## src/rtl/bist_pkg.sv

```systemverilog
// rtl/bist_pkg.sv - shared BIST command constants, word layout and sequencer state encoding.
package bist_pkg;

  localparam int CMD_W  = 8;
  localparam int DATA_W = 8;
  localparam int WORD_W = CMD_W + DATA_W;
  localparam int TMR_W  = 16;

  // Also decoded by the BIST engine, so both sides must agree on these values.
  localparam logic [CMD_W-1:0] BIST_CMD_NOP = 8'h00;
  localparam logic [CMD_W-1:0] BIST_CMD_CLR = 8'hFF;

  typedef enum logic [2:0] {
    IDLE,
    LOAD,
    START,
    WAIT,
    CLEAR
  } state_t;

  function automatic logic [CMD_W-1:0] word_cmd(input logic [WORD_W-1:0] word);
    return word[WORD_W-1:DATA_W];
  endfunction

endpackage

```

## src/rtl/bist_cmd_fifo.sv

```systemverilog
// rtl/bist_cmd_fifo.sv - synchronous command FIFO with occupancy output; head is read combinationally.
module bist_cmd_fifo #(
  parameter int DEPTH = 4,
  parameter int WIDTH = 16
) (
  input  logic                     clk,
  input  logic                     res,
  input  logic                     push,
  input  logic [WIDTH-1:0]         wdata,
  input  logic                     pop,
  output logic [WIDTH-1:0]         rdata,
  output logic                     full,
  output logic                     empty,
  output logic [$clog2(DEPTH):0]   level
);

  localparam int AW = $clog2(DEPTH);
  localparam logic [AW:0] FULL_LEVEL = (AW+1)'(DEPTH);

  logic [WIDTH-1:0] mem [DEPTH];
  logic [AW-1:0]    wptr;
  logic [AW-1:0]    rptr;
  logic             do_push;
  logic             do_pop;

  assign full    = (level == FULL_LEVEL);
  assign empty   = (level == '0);
  assign do_push = push && !full;
  assign do_pop  = pop && !empty;
  assign rdata   = mem[rptr];

  // Pointers wrap naturally because DEPTH is a power of two; level tells full from empty.
  always_ff @(posedge clk) begin
    if (res) begin
      wptr  <= '0;
      rptr  <= '0;
      level <= '0;
    end else begin
      if (do_push) wptr <= wptr + 1'b1;
      if (do_pop)  rptr <= rptr + 1'b1;
      case ({do_push, do_pop})
        2'b10:   level <= level + 1'b1;
        2'b01:   level <= level - 1'b1;
        default: level <= level;
      endcase
    end
  end

  always_ff @(posedge clk) begin
    if (do_push) mem[wptr] <= wdata;
  end

endmodule

```

## src/rtl/bist_cmd_sequencer.sv

```systemverilog
// rtl/bist_cmd_sequencer.sv - queues JTAG command words and sequences them into the BIST buffer/engine.
module bist_cmd_sequencer
  import bist_pkg::*;
#(
  parameter int               FIFO_DEPTH = 4,
  parameter int               TIMEOUT    = 255,
  parameter logic [CMD_W-1:0] CMD_NOP    = BIST_CMD_NOP,
  parameter logic [CMD_W-1:0] CMD_CLR    = BIST_CMD_CLR
) (
  input  logic                          clk,
  input  logic                          res,
  input  logic                          cmd_valid,
  input  logic [WORD_W-1:0]             cmd_word,
  output logic                          cmd_ready,
  input  logic                          err_clr,
  output logic                          buf_write_en,
  output logic                          buf_res,
  output logic [WORD_W-1:0]             buf_in,
  output logic                          exec_start,
  input  logic                          exec_done,
  output logic                          busy,
  output logic                          timeout_err,
  output logic [$clog2(FIFO_DEPTH):0]   fifo_level
);

  localparam logic [TMR_W-1:0] TIMEOUT_VAL = TMR_W'(TIMEOUT);

  state_t             state;
  state_t             state_nxt;
  logic [TMR_W-1:0]   timer;
  logic [TMR_W-1:0]   timer_nxt;
  logic [WORD_W-1:0]  head;
  logic               fifo_full;
  logic               fifo_empty;
  logic               pop;
  logic               err_set;

  bist_cmd_fifo #(
    .DEPTH (FIFO_DEPTH),
    .WIDTH (WORD_W)
  ) u_fifo (
    .clk   (clk),
    .res   (res),
    .push  (cmd_valid),
    .wdata (cmd_word),
    .pop   (pop),
    .rdata (head),
    .full  (fifo_full),
    .empty (fifo_empty),
    .level (fifo_level)
  );

  assign cmd_ready = !fifo_full;
  assign busy      = (state != IDLE) || !fifo_empty;

  always_comb begin
    state_nxt = state;
    timer_nxt = timer;
    pop       = 1'b0;
    err_set   = 1'b0;
    case (state)
      IDLE: begin
        if (!fifo_empty) begin
          pop = 1'b1;
          if (word_cmd(head) == CMD_NOP)      state_nxt = IDLE;
          else if (word_cmd(head) == CMD_CLR) state_nxt = CLEAR;
          else                                state_nxt = LOAD;
        end
      end
      LOAD:  state_nxt = START;
      START: begin
        timer_nxt = TIMEOUT_VAL;
        state_nxt = WAIT;
      end
      WAIT: begin
        // Completion on the expiry cycle still counts as success.
        if (exec_done) begin
          state_nxt = IDLE;
        end else if (timer == '0) begin
          err_set   = 1'b1;
          state_nxt = CLEAR;
        end else begin
          timer_nxt = timer - 1'b1;
        end
      end
      CLEAR:   state_nxt = IDLE;
      default: state_nxt = IDLE;
    endcase
  end

  // Strobes are registered from the next state so each lands in the cycle its state is occupied.
  always_ff @(posedge clk) begin
    if (res) begin
      state        <= IDLE;
      timer        <= '0;
      buf_write_en <= 1'b0;
      exec_start   <= 1'b0;
      buf_res      <= 1'b0;
      buf_in       <= '0;
      timeout_err  <= 1'b0;
    end else begin
      state        <= state_nxt;
      timer        <= timer_nxt;
      buf_write_en <= (state_nxt == LOAD);
      exec_start   <= (state_nxt == START);
      buf_res      <= (state_nxt == CLEAR);
      if (pop && (state_nxt == LOAD)) buf_in <= head;
      if (err_set)      timeout_err <= 1'b1;
      else if (err_clr) timeout_err <= 1'b0;
    end
  end

endmodule
```

## config.mk

```make
export PLATFORM = ihp-sg13g2
export DESIGN_NAME = bist_cmd_sequencer
export DESIGN_NICKNAME = d
export VERILOG_FILES = /design/src/rtl/bist_pkg.sv /design/src/rtl/bist_cmd_fifo.sv /design/src/rtl/bist_cmd_sequencer.sv
export SDC_FILE = /design/constraint.sdc
export NUM_CORES = 1
export LEC_CHECK = 0
export BUFFER_PORTS_ARGS = -buffer_cell sg13g2_buf_2
export CAP_MARGIN = 20
export CORE_UTILIZATION = 59
export DETAILED_ROUTE_END_ITERATION = 8
export PLACE_DENSITY = 0.82
export SYNTH_ARGS = -nofsm -noshare
export SYNTH_HDL_FRONTEND = slang
export SYNTH_SLANG_ARGS = --single-unit
```

## constraint.sdc

```tcl
create_clock -name clk -period 1.7 [get_ports clk]
set_clock_uncertainty 0.1 [all_clocks]
set_input_delay 0.255 -clock clk [delete_from_list [all_inputs] [get_ports clk]]
set_output_delay 0.255 -clock clk [all_outputs]
set_load 0.01 [all_outputs]
```

==> results.tsv, run 1 <==
metric	value	unit
grt_remaining_overflow	0	
worst_setup_path_end_kind	flop	
synth-seq-cells	111	
drc	0	
synth_xor_area_share	0.897	%
critical_path.most_common_cell	sg13g2_buf_1	
drt_pre_antenna_iters	4	
timing.final.crit_period	1620	ps
row_count	33	
detail_route.vias_per_cell	5.93	
grt_pass1_vias	3818	
groute.usage.overall	8.24	%
first_pass_grt_wire_length	25000	um
maxSlewHeadroom	88.6	%
finish.utilization	70.4	%
clock_buffer_count_from_cts	17	
tap-cell-count	0	
topRoutingLayerUsed	Metal4	
clock_latency	340	ps
worst_path_max_delay_cell	sg13g2_mux4_1	
rsz0062_at_grt	yes	
finalCritPeriodShare	95.3	%
floorplan.io_pins	46	
irDropWorstVdd	6100	uV
synth-seq-area-share	56.0	%
antennaDiodeCount	0	
cts.sinks	111	
tritoncts	built	
area_growth	15.5	%
wl_metal4	396	um
die-height	163	um
report.final.slew_viol_count	0	
timing.critical_path.fanout_max	8	
drt-metal2-wl	8610	um
floorplan.die_area	26700	um^2
crit_chain	buf_1 -> mux4_1 -> nor4_2 -> a221oi_1 -> buf_2 -> buf_1 -> nand2b_1 -> a21oi_1	
power-per-cell-area	722	nW/um^2
multi_input_area	3740	um^2
num_vias	3655	
synth_compound_area_share	6.28	%
sequential_cell_area	5440	um^2
antenna_found_initial	0	
worst_hold_margin	15.3	ps
maxCapViolCount	0	
hold_violations	0	
crit_arrival	1730	ps
synth-simple-area-share	13.1	%
drt.antenna.violating_nets	0	
syn-mean-instance-area	22.5	um^2
detailroute.wirelength.metal3	6600	um
hold_path_class	in -> reg	
mappedNetlistArea	9710	um^2
max_slew.worst_pin.slew	285	ps
max_clock_freq	617	MHz
cts_root_buf	sg13g2_buf_4	
syn-instance-count	432	
post_synth_num_cell_types	36	
critical-path-max-stage-delay	290	ps
dieWidth	163	um
critPathBufInv	3	
clock_tree.buffer_depth	2	
violated_checks	fanout limit	
finalWirelength	15600	um
drtIter0Drc	186	
outcome	complete, but fails checks	
cp.required	1810	ps
dominantRegCellSynth	sg13g2_dfrbpq_1	
numPortBuffers	45	
dpl.hpwl	12300	um
number_of_max_fanout_violations_in_the_final_report	1	
synthMuxAreaShare	18.2	%
grt_max_degree	17	
total_leakage_power	0.366	uW
floorplan.core_area	15900	um^2
finalWeightedCongestion	0.476	
synth_comb_area_leader	multiplexers	
nNetsFinal	638	
mostFrequentLayoutCells	111 x sg13g2_dfrbpq_1, 111 x sg13g2_tiehi, 64 x sg13g2_mux2_1	
fill_cells	679	
timing_worst_setup_path_type	reg -> reg	
initial_core_util	61.0	%
wire_per_inst	25.3	um
finalSetupViolations	0	
cts_max_level	4	
clock_transition_time_at_the_flip_flop_clock_pins_of_the_worst_setup_and_hold_paths	40	ps
timing.critical_path.max_delay_family	buffers and inverters	
synth.yosys.warnings	1	
launching_element_type_of_the_critical_path	flop	
drive_above_1_share	14.6	%
[where the power goes]
part	total, uW	internal (uW)	switching (uW)
logic	1880	958	919
registers	4920	4600	325
clock network	1300	712	589
[metrics by stage]
step,TNS [ps],setup WS [ps],cells,instance area (um^2),power (uW)
after global placement,0,83.8,594,10800,6710
after detailed placement,0,42.6,594,10800,6820
after CTS,0,48.3,612,11200,8120
after floorplan,0,220,542,10500,6400
final,0,79.9,616,11200,8100
after global routing,-4.57,-2.74,616,11200,8470
[worst register-to-register path, stage by stage (launching register included)]
cell             delay (ps)
sg13g2_dfrbpq_1         200
sg13g2_buf_1            130
sg13g2_mux4_1           300
sg13g2_nor4_2           180
sg13g2_a221oi_1         100
sg13g2_buf_2            140
sg13g2_buf_1            160
sg13g2_nand2b_1         120
sg13g2_a21oi_1           80
[layer usage]
layer / GRT usage [%] / up-vias
Metal4: 0.121 / 0
Metal2: 21.3 / 1677
Metal1: - / 1898
Metal3: 12.5 / 80
Metal5: 0 / -
[cell type report]
class,count,share of cell area [%]
sequential,111,48.5
multi-input combinational,277,33.4
tie,111,7.18
timing repair buffer,83,6.65
clock buffer,17,3.49
inverter,16,0.776
clock inverter,1,0.0485
[synthesized netlist by cell type (8+ instances only)]
cell | number | area, um^2
sg13g2_mux4_1 | 16 | 610
sg13g2_nor2_1 | 30 | 218
sg13g2_a21oi_1 | 27 | 245
sg13g2_dfrbpq_1 | 111 | 5440
sg13g2_buf_1 | 8 | 58.1
sg13g2_buf_2 | 10 | 90.7
sg13g2_nand2b_1 | 22 | 200
sg13g2_a221oi_1 | 9 | 131
sg13g2_a21oi_2 | 8 | 116
sg13g2_mux2_1 | 64 | 1160
sg13g2_inv_1 | 16 | 87.1
sg13g2_nor3_1 | 11 | 99.8
sg13g2_nand3_1 | 9 | 81.6
sg13g2_nand2_1 | 24 | 174
[flip-flops by register name (all words and copies together), names as in the netlist, 2 cells and up, named ones only]
signal / cells
state: 2
u_fifo.mem: 64
u_fifo.rptr: 2
u_fifo.level: 3
buf_in: 16
timer: 16
u_fifo.wptr: 2
[what timing repair did]
item,in CTS,in global routing
setup buffers,0,1
resized for setup,0,2
endpoints found under the hold margin,0,3
endpoints found under the setup margin,0,20
hold buffers,0,3
[kinds of logic (layout without fill, tap and decap cells)]
| kind of cell | count (synthesis) | count (layout) |
|---|---|---|
| simple gates | 136 | 136 |
| flops | 111 | 111 |
| mux | 80 | 80 |
| compound gates | 55 | 55 |
| buf+inv | 43 | 117 |
| xor+xnor | 6 | 6 |
| other cells | 1 | 111 |
[worst paths after layout]
check,slack (ps),end,cells past startpoint,startpoint
setup / recovery,80,buf_in[4],8,flop
hold reg to reg,200,timer[15],2,timer[15]
hold / removal,20,u_fifo.level[0],2,res
setup reg to reg,80,buf_in[4],8,flop
No activity file was read; power rests on OpenSTA's default activity.
==> run 2: changes to the inputs <==
- ABC_AREA: not set -> 1
==> run 2 against run 1 <==
Largest power group unchanged. Flip-flop and latch count unchanged. Highest routed layer is now Metal5. Cell count increased by 39%. Register-to-register slack worse by 130 ps. Clock-buffer cell count is 14 higher. The run ends with fanout limit, setup timing unresolved. Die area fell by 0.79%. Design area up 6.9%.
==> results.tsv, run 2 <==
metric	value	unit
post_synth_main_area_contributors	sg13g2_dfrbpq_1 57%, sg13g2_nand2_1 9.7%, sg13g2_o21ai_1 8.5%	
initial_core_util	60.6	%
power-per-cell-area	736	nW/um^2
timing.critical_path.max_delay_family	simple AND/OR/NAND/NOR gates	
hold_path_class	in -> reg	
max_clock_freq	572	MHz
clock_share_of_power	16.3	%
dominantRegCellSynth	sg13g2_dfrbpq_1	
die-height	163	um
synth-seq-area-share	56.6	%
finalCritPeriodShare	103	%
synth.most_common_cell	sg13g2_nand2_1	
floorplan.io_pins	46	
drive_above_1_share	13.5	%
clock_latency	340	ps
layout_top_registers	u_fifo.mem (64), buf_in (16), timer (16)	
intPower	6440	uW
mappedNetlistArea	9610	um^2
max_slew.worst_pin.slew	286	ps
cts.sinks	111	
reg2reg_to	timer[2]	
finalInstanceArea	12000	um^2
wire_per_inst	20.6	um
synth.yosys.warnings	1	
worst_setup_path_end_kind	flop	
hold_violations	0	
largest_reg_flops	64	
cp.required	1820	ps
critical-path-max-stage-delay	210	ps
crit_arrival	1870	ps
critPathBufInv	3	
antenna_found_initial	0	
dieWidth	163	um
p_sw	2390	uW
worst_hold_margin	12.3	ps
row_count	33	
maxSlewHeadroom	88.6	%
first_pass_grt_wire_length	28600	um
groute.usage.overall	9.19	%
finalWirelength	17700	um
power.combinational.fraction	28.5	%
power.share.sequential	55.3	%
synth_largest_type_area_fraction	56.6	%
worst_path_max_delay_cell	sg13g2_dfrbpq_2	
maxCapViolCount	0	
total_leakage_power	0.316	uW
outcome	complete, but fails checks	
finalWorstSetupSlack	-49.2	ps
irDropWorstVdd	9040	uV
finalSetupViolations	17	
area_growth	24.7	%
yosys-top-cells-count	128 x sg13g2_nand2_1, 111 x sg13g2_dfrbpq_1, 90 x sg13g2_o21ai_1	
drtIter0Drc	314	
finalWeightedCongestion	0.462	
clock_tree.buffer_depth	2	
cp.depth	15	
violated_checks	fanout limit, setup timing	
antennaDiodeCount	0	
syn-instance-count	617	
timing.critical_path.from	timer[3]	
dpl.hpwl	13100	um
number_of_max_fanout_violations_in_the_final_report	1	
post_synth_num_cell_types	25	
r2r_start	timer[3]	
critical_path.most_common_cell	sg13g2_nand3_1	
rsz0062_at_grt	yes	
mostFrequentLayoutCells	123 x sg13g2_nand2_1, 111 x sg13g2_tiehi, 107 x sg13g2_dfrbpq_1	
drt-metal2-wl	9910	um
timing.critical_path.fanout_max	5	
placedInstanceArea	11100	um^2
syn-mean-instance-area	15.6	um^2
floorplan.die_area	26500	um^2
synth.largest_area_cell	sg13g2_dfrbpq_1	
crit_chain	inv_2 -> nand3_1 -> nor3_2 -> nand3_1 -> nor3_2 -> nand3_1 -> nor3_2 -> nand3_1 -> nand2_1 -> nand2_2 -> buf_4 -> buf_8 -> nand3_1 -> nand2_2 -> nor2_2	
wl_metal4	935	um
timing.final.crit_period	1750	ps
synth-seq-cells	111	
clock_transition_time_at_the_flip_flop_clock_pins_of_the_worst_setup_and_hold_paths	40	ps
hold_path_depth	3	
detailroute.wirelength.metal3	6820	um
regToRegSetupSlack	-50	ps
drt.antenna.violating_nets	0	
power_switching_share	27.1	%
grt_max_degree	17	
clock_buffer_count_from_cts	17	
nNetsFinal	867	
ff2ff_path_depth	15	
cts_root_buf	sg13g2_buf_4	
launching_element_type_of_the_critical_path	flop	
numPortBuffers	45	
tap-cell-count	0	
drc	0	
tritoncts	built	
num_vias	4803	
floorplan.core_area	15900	um^2
report.final.slew_viol_count	0	
grt_remaining_overflow	0	
timing_worst_setup_path_type	reg -> reg	
registers.top_by_ff_count	u_fifo.mem	
grt_pass1_vias	4668	
cts_max_level	4	
detail_route.vias_per_cell	5.59	
critical_path.endpoint	timer[2]	
drt_pre_antenna_iters	6	
layout_commonest_cell	sg13g2_nand2_1	
[run 2: cell types whose count changed after synthesis, moves of 9 or more]
cell / previous run / this run
sg13g2_nand2_1: 24 / 128
sg13g2_o21ai_1: 4 / 90
sg13g2_mux2_1: 64 / 9
sg13g2_inv_1: 16 / 66
sg13g2_a21oi_1: 27 / 65
sg13g2_nand3_1: 9 / 36
sg13g2_buf_1: 8 / 33
sg13g2_nand2b_1: 22 / 2
sg13g2_mux4_1: 16 / 0
sg13g2_buf_2: 10 / 1
[run 2: worst min-delay path, delay by kind of cell]
family / cells / cell delay, ps
compound gates: 1 / 50
simple gates: 1 / 40
buf+inv: 1 / 70
[run 2: worst min-delay path by stage]
stage                      start                end  slack [ps]
6_report             cmd_word[4]   u_fifo.mem[3][4]          10
3_3_place_gp    u_fifo.mem[0][7]   u_fifo.mem[0][7]         180
3_5_place_dp   u_fifo.mem[2][15]  u_fifo.mem[2][15]         180
5_1_grt              cmd_word[0]   u_fifo.mem[3][0]         0.5
4_1_cts              cmd_word[5]   u_fifo.mem[3][5]           2
2_1_floorplan   u_fifo.mem[0][0]   u_fifo.mem[0][0]         170
[run 2: logic make-up after synthesis]
family | Yosys count | share of synthesized area, %
buffers and inverters | 103 | 6.80
XOR/XNOR | 2 | 0.302
AO/OA/AOI/OAI | 156 | 14.8
other | 1 | 0.0755
multiplexers | 9 | 1.70
flip-flops | 111 | 56.6
AND/OR/NAND/NOR | 235 | 19.8
[run 2: final cells by class]
type,instances,area [um^2]
Timing Repair Buffer,136,1260
Fill cell,683,3880
Multi-Input combinational cell,402,3600
Sequential cell,111,5450
Clock buffer,31,494
Tie cell,111,806
Inverter,67,377
Clock inverter,1,5.44
[run 2: timing repair]
action,CTS,global route
hold buffers,6,1
setup buffers,0,11
pin swaps,0,5
endpoints found under the setup margin,15,36
endpoints found under the hold margin,9,1
gates resized for setup,5,29
[run 2: per-layer routing]
layer | vias up | GRT usage, % | part of all wire, %
Metal5 | - | 0 | 0.11
Metal4 | 2 | 0.0694 | 5.3
Metal2 | 2145 | 25.1 | 56
Metal1 | 2485 | - | -
Metal3 | 171 | 13.0 | 39
[run 2: power groups by stage]
| stage | Combinational [uW] | Clock, uW | Sequential, uW |
|---|---|---|---|
| final | 2520 | 1430 | 4880 |
| after global routing | 2820 | 1550 | 4940 |
| after CTS | 2250 | 1450 | 4870 |
| after detailed placement | 2200 | 0 | 4900 |
| after global placement | 2110 | 0 | 4880 |
| after floorplan | 1470 | 0 | 4830 |
[run 2: per-stage QoR]
stage	util, %	setup TNS (ps)	worst slack (ps)	total power [uW]	instances
6_report	75.5	-404	-49.2	8830	859
5_1_grt	75.5	-3470	-194	9310	859
4_1_cts	74.0	0	7.65	8570	847
3_5_place_dp	70.0	-319	-38.6	7100	809
3_3_place_gp	70.0	0	7.25	7000	809
2_1_floorplan	-	-49.9	-7.15	6300	727
==> run 3: changes to the inputs <==
- CORE_UTILIZATION: 59 -> 40
- PLACE_DENSITY: 0.82 -> not set
==> run 3 against run 2 <==
The run ends with fanout limit unresolved. Power rose by 8.4%. Via count decreased by 5.0%. Hold slack gained 16 ps. Sequential power about the same. Combinational power is 3% lower. Non-clock buffer count shrank 3. Fmax up 3.2%. Critical path type unchanged.
==> results.tsv, run 3 (synthesis results as in run 2) <==
metric	value	unit
outcome	complete, but fails checks	
violated_checks	fanout limit	
hold_violations	0	
cts.sinks	111	
drt_pre_antenna_iters	4	
groute.usage.overall	6.60	%
tap-cell-count	0	
cp.required	1780	ps
report.final.slew_viol_count	0	
drc	0	
min_to	u_fifo.mem[3][7]	
hold_path_class	in -> reg	
registers.top_by_ff_count	u_fifo.mem	
die-height	190	um
num_vias	4561	
initial_core_util	41.1	%
max_clock_freq	590	MHz
dpl.hpwl	13200	um
timing.final.crit_period	1700	ps
maxSlewHeadroom	90.0	%
clock_share_of_power	23.6	%
finalWeightedCongestion	0.459	
floorplan.die_area	36100	um^2
wire_per_inst	20.1	um
numPortBuffers	45	
finalWorstSetupSlack	4.55	ps
cts_max_level	4	
finalCritPeriodShare	99.7	%
irDropWorstVdd	10700	uV
rsz0062_at_grt	yes	
finalSetupViolations	0	
grt_max_degree	17	
layout_top_registers	u_fifo.mem (64), buf_in (16), timer (16)	
number_of_max_fanout_violations_in_the_final_report	1	
hold_path_depth	3	
dieWidth	190	um
largest_reg_flops	64	
regToRegSetupSlack	5	ps
worst_setup_path_end_kind	flop	
grt_pass1_vias	4717	
reg2reg_to	timer[15]	
intPower	7130	uW
fill_cells	1359	
timing.critical_path.fanout_max	3	
grt_remaining_overflow	0	
preCtsSetupSlack	-136	ps
mostFrequentLayoutCells	122 x sg13g2_nand2_1, 111 x sg13g2_tiehi, 109 x sg13g2_dfrbpq_1	
tritoncts	built	
timing_worst_setup_path_type	reg -> reg	
placedInstanceArea	11200	um^2
drive_above_1_share	11.6	%
clock_latency	300	ps
clock_transition_time_at_the_flip_flop_clock_pins_of_the_worst_setup_and_hold_paths	30	ps
drtIter0Drc	229	
power.share.sequential	50.8	%
drt-metal2-wl	9250	um
clock_buffer_count_from_cts	17	
maxCapViolCount	0	
r2r_start	timer[0]	
detailroute.wirelength.metal3	7620	um
floorplan.io_pins	46	
layout_commonest_cell	sg13g2_nand2_1	
finalWirelength	17200	um
launching_element_type_of_the_critical_path	flop	
antennaDiodeCount	0	
floorplan.core_area	23400	um^2
nNetsFinal	864	
clock_tree.buffer_depth	2	
wl_metal4	332	um
ff2ff_path_depth	14	
antenna_found_initial	0	
row_count	40	
postCtsHoldBufs	0	
detail_route.vias_per_cell	5.33	
first_pass_grt_wire_length	28000	um
total_leakage_power	0.756	uW
finalInstanceArea	12200	um^2
cts_root_buf	sg13g2_buf_8	
max_slew.worst_pin.slew	251	ps
power_switching_share	25.5	%
p_sw	2440	uW
drt.antenna.violating_nets	0	
worst_hold_startpoint	cmd_word[7]	
crit_arrival	1780	ps
power.combinational.fraction	25.6	%
area_growth	27.1	%
power-per-cell-area	783	nW/um^2
==> run 3: cell count changes in the layout (fill, tap and decap cells not counted), moves of 4 or more <==
| cell | previous run | this run |
|---|---|---|
| sg13g2_buf_16 | 0 | 16 |
| sg13g2_buf_8 | 20 | 5 |
| sg13g2_buf_1 | 75 | 85 |
| sg13g2_buf_2 | 59 | 51 |
| sg13g2_dlygate4sd3_1 | 7 | 0 |
| sg13g2_nor2_1 | 29 | 33 |
| sg13g2_nor2_2 | 5 | 1 |
==> run 3: critical path: stages, from the launching register on <==
cell,delay [ps]
sg13g2_dfrbpq_2,180
sg13g2_nor2_2,70
sg13g2_buf_1,80
sg13g2_nand4_1,140
sg13g2_nor3_1,170
sg13g2_nand4_1,220
sg13g2_nor3_1,120
sg13g2_buf_2,120
sg13g2_nand4_1,90
sg13g2_nand2_1,50
sg13g2_nand2_1,50
sg13g2_nand2_1,30
sg13g2_nand3_1,80
sg13g2_nand2_1,50
sg13g2_nor2b_1,30
==> run 3: power by group through the flow <==
| stage | registers (uW) | clock network [uW] | logic [uW] |
|---|---|---|---|
| 2_1_floorplan | 4830 | 0 | 1470 |
| 3_3_place_gp | 4870 | 0 | 2260 |
| 3_5_place_dp | 4890 | 0 | 2320 |
| 4_1_cts | 4860 | 2300 | 2400 |
| 5_1_grt | 4920 | 2390 | 2760 |
| 6_report | 4860 | 2260 | 2450 |
==> run 3: how the worst max path moves through the flow <==
stage / to / startpoint
floorplan: timer[10] / timer[0]
global placement: buf_in[5] / flop
detailed placement: buf_in[5] / flop
CTS: timer[9] / timer[0]
global route: timer[9] / timer[0]
finish: timer[15] / timer[0]
==> run 3: layout make-up <==
cell class,count,area (um^2),area share [%]
tie cells,111,806,6.60
repair buffers,133,1170,9.61
inverters,67,374,3.06
multi-input cells,402,3560,29.2
flip-flops and latches,111,5440,44.5
clock buffers,31,851,6.97
clock inverters,1,5.44,0.0446
==> run 3: stage by stage <==
stage	std cells	utilization, %	TNS (ps)	power (uW)	hold WS (ps)
final	856	52.3	0	9570	28.8
after CTS	854	52.0	-41.2	9560	1.92
after global placement	819	48.1	-944	7130	178
after floorplan	727	-	-49.9	6300	168
after global routing	856	52.3	-2620	10100	15.8
after detailed placement	819	48.1	-1940	7210	181
==> run 3: routing by layer <==
metal	vias up	global-route usage [%]	part of all wire, %
Metal4	0	0	1.9
Metal5	-	0	0
Metal3	80	10.7	44
Metal2	2004	16.3	54
Metal1	2477	-	-
==> run 3: timing repair <==
| action | in CTS | in global routing |
|---|---|---|
| gates resized for setup | 5 | 10 |
| pin swaps | 2 | 7 |
| setup buffers | 3 | 2 |
| setup endpoints to repair | 31 | 36 |
| hold endpoints to repair | 0 | 0 |
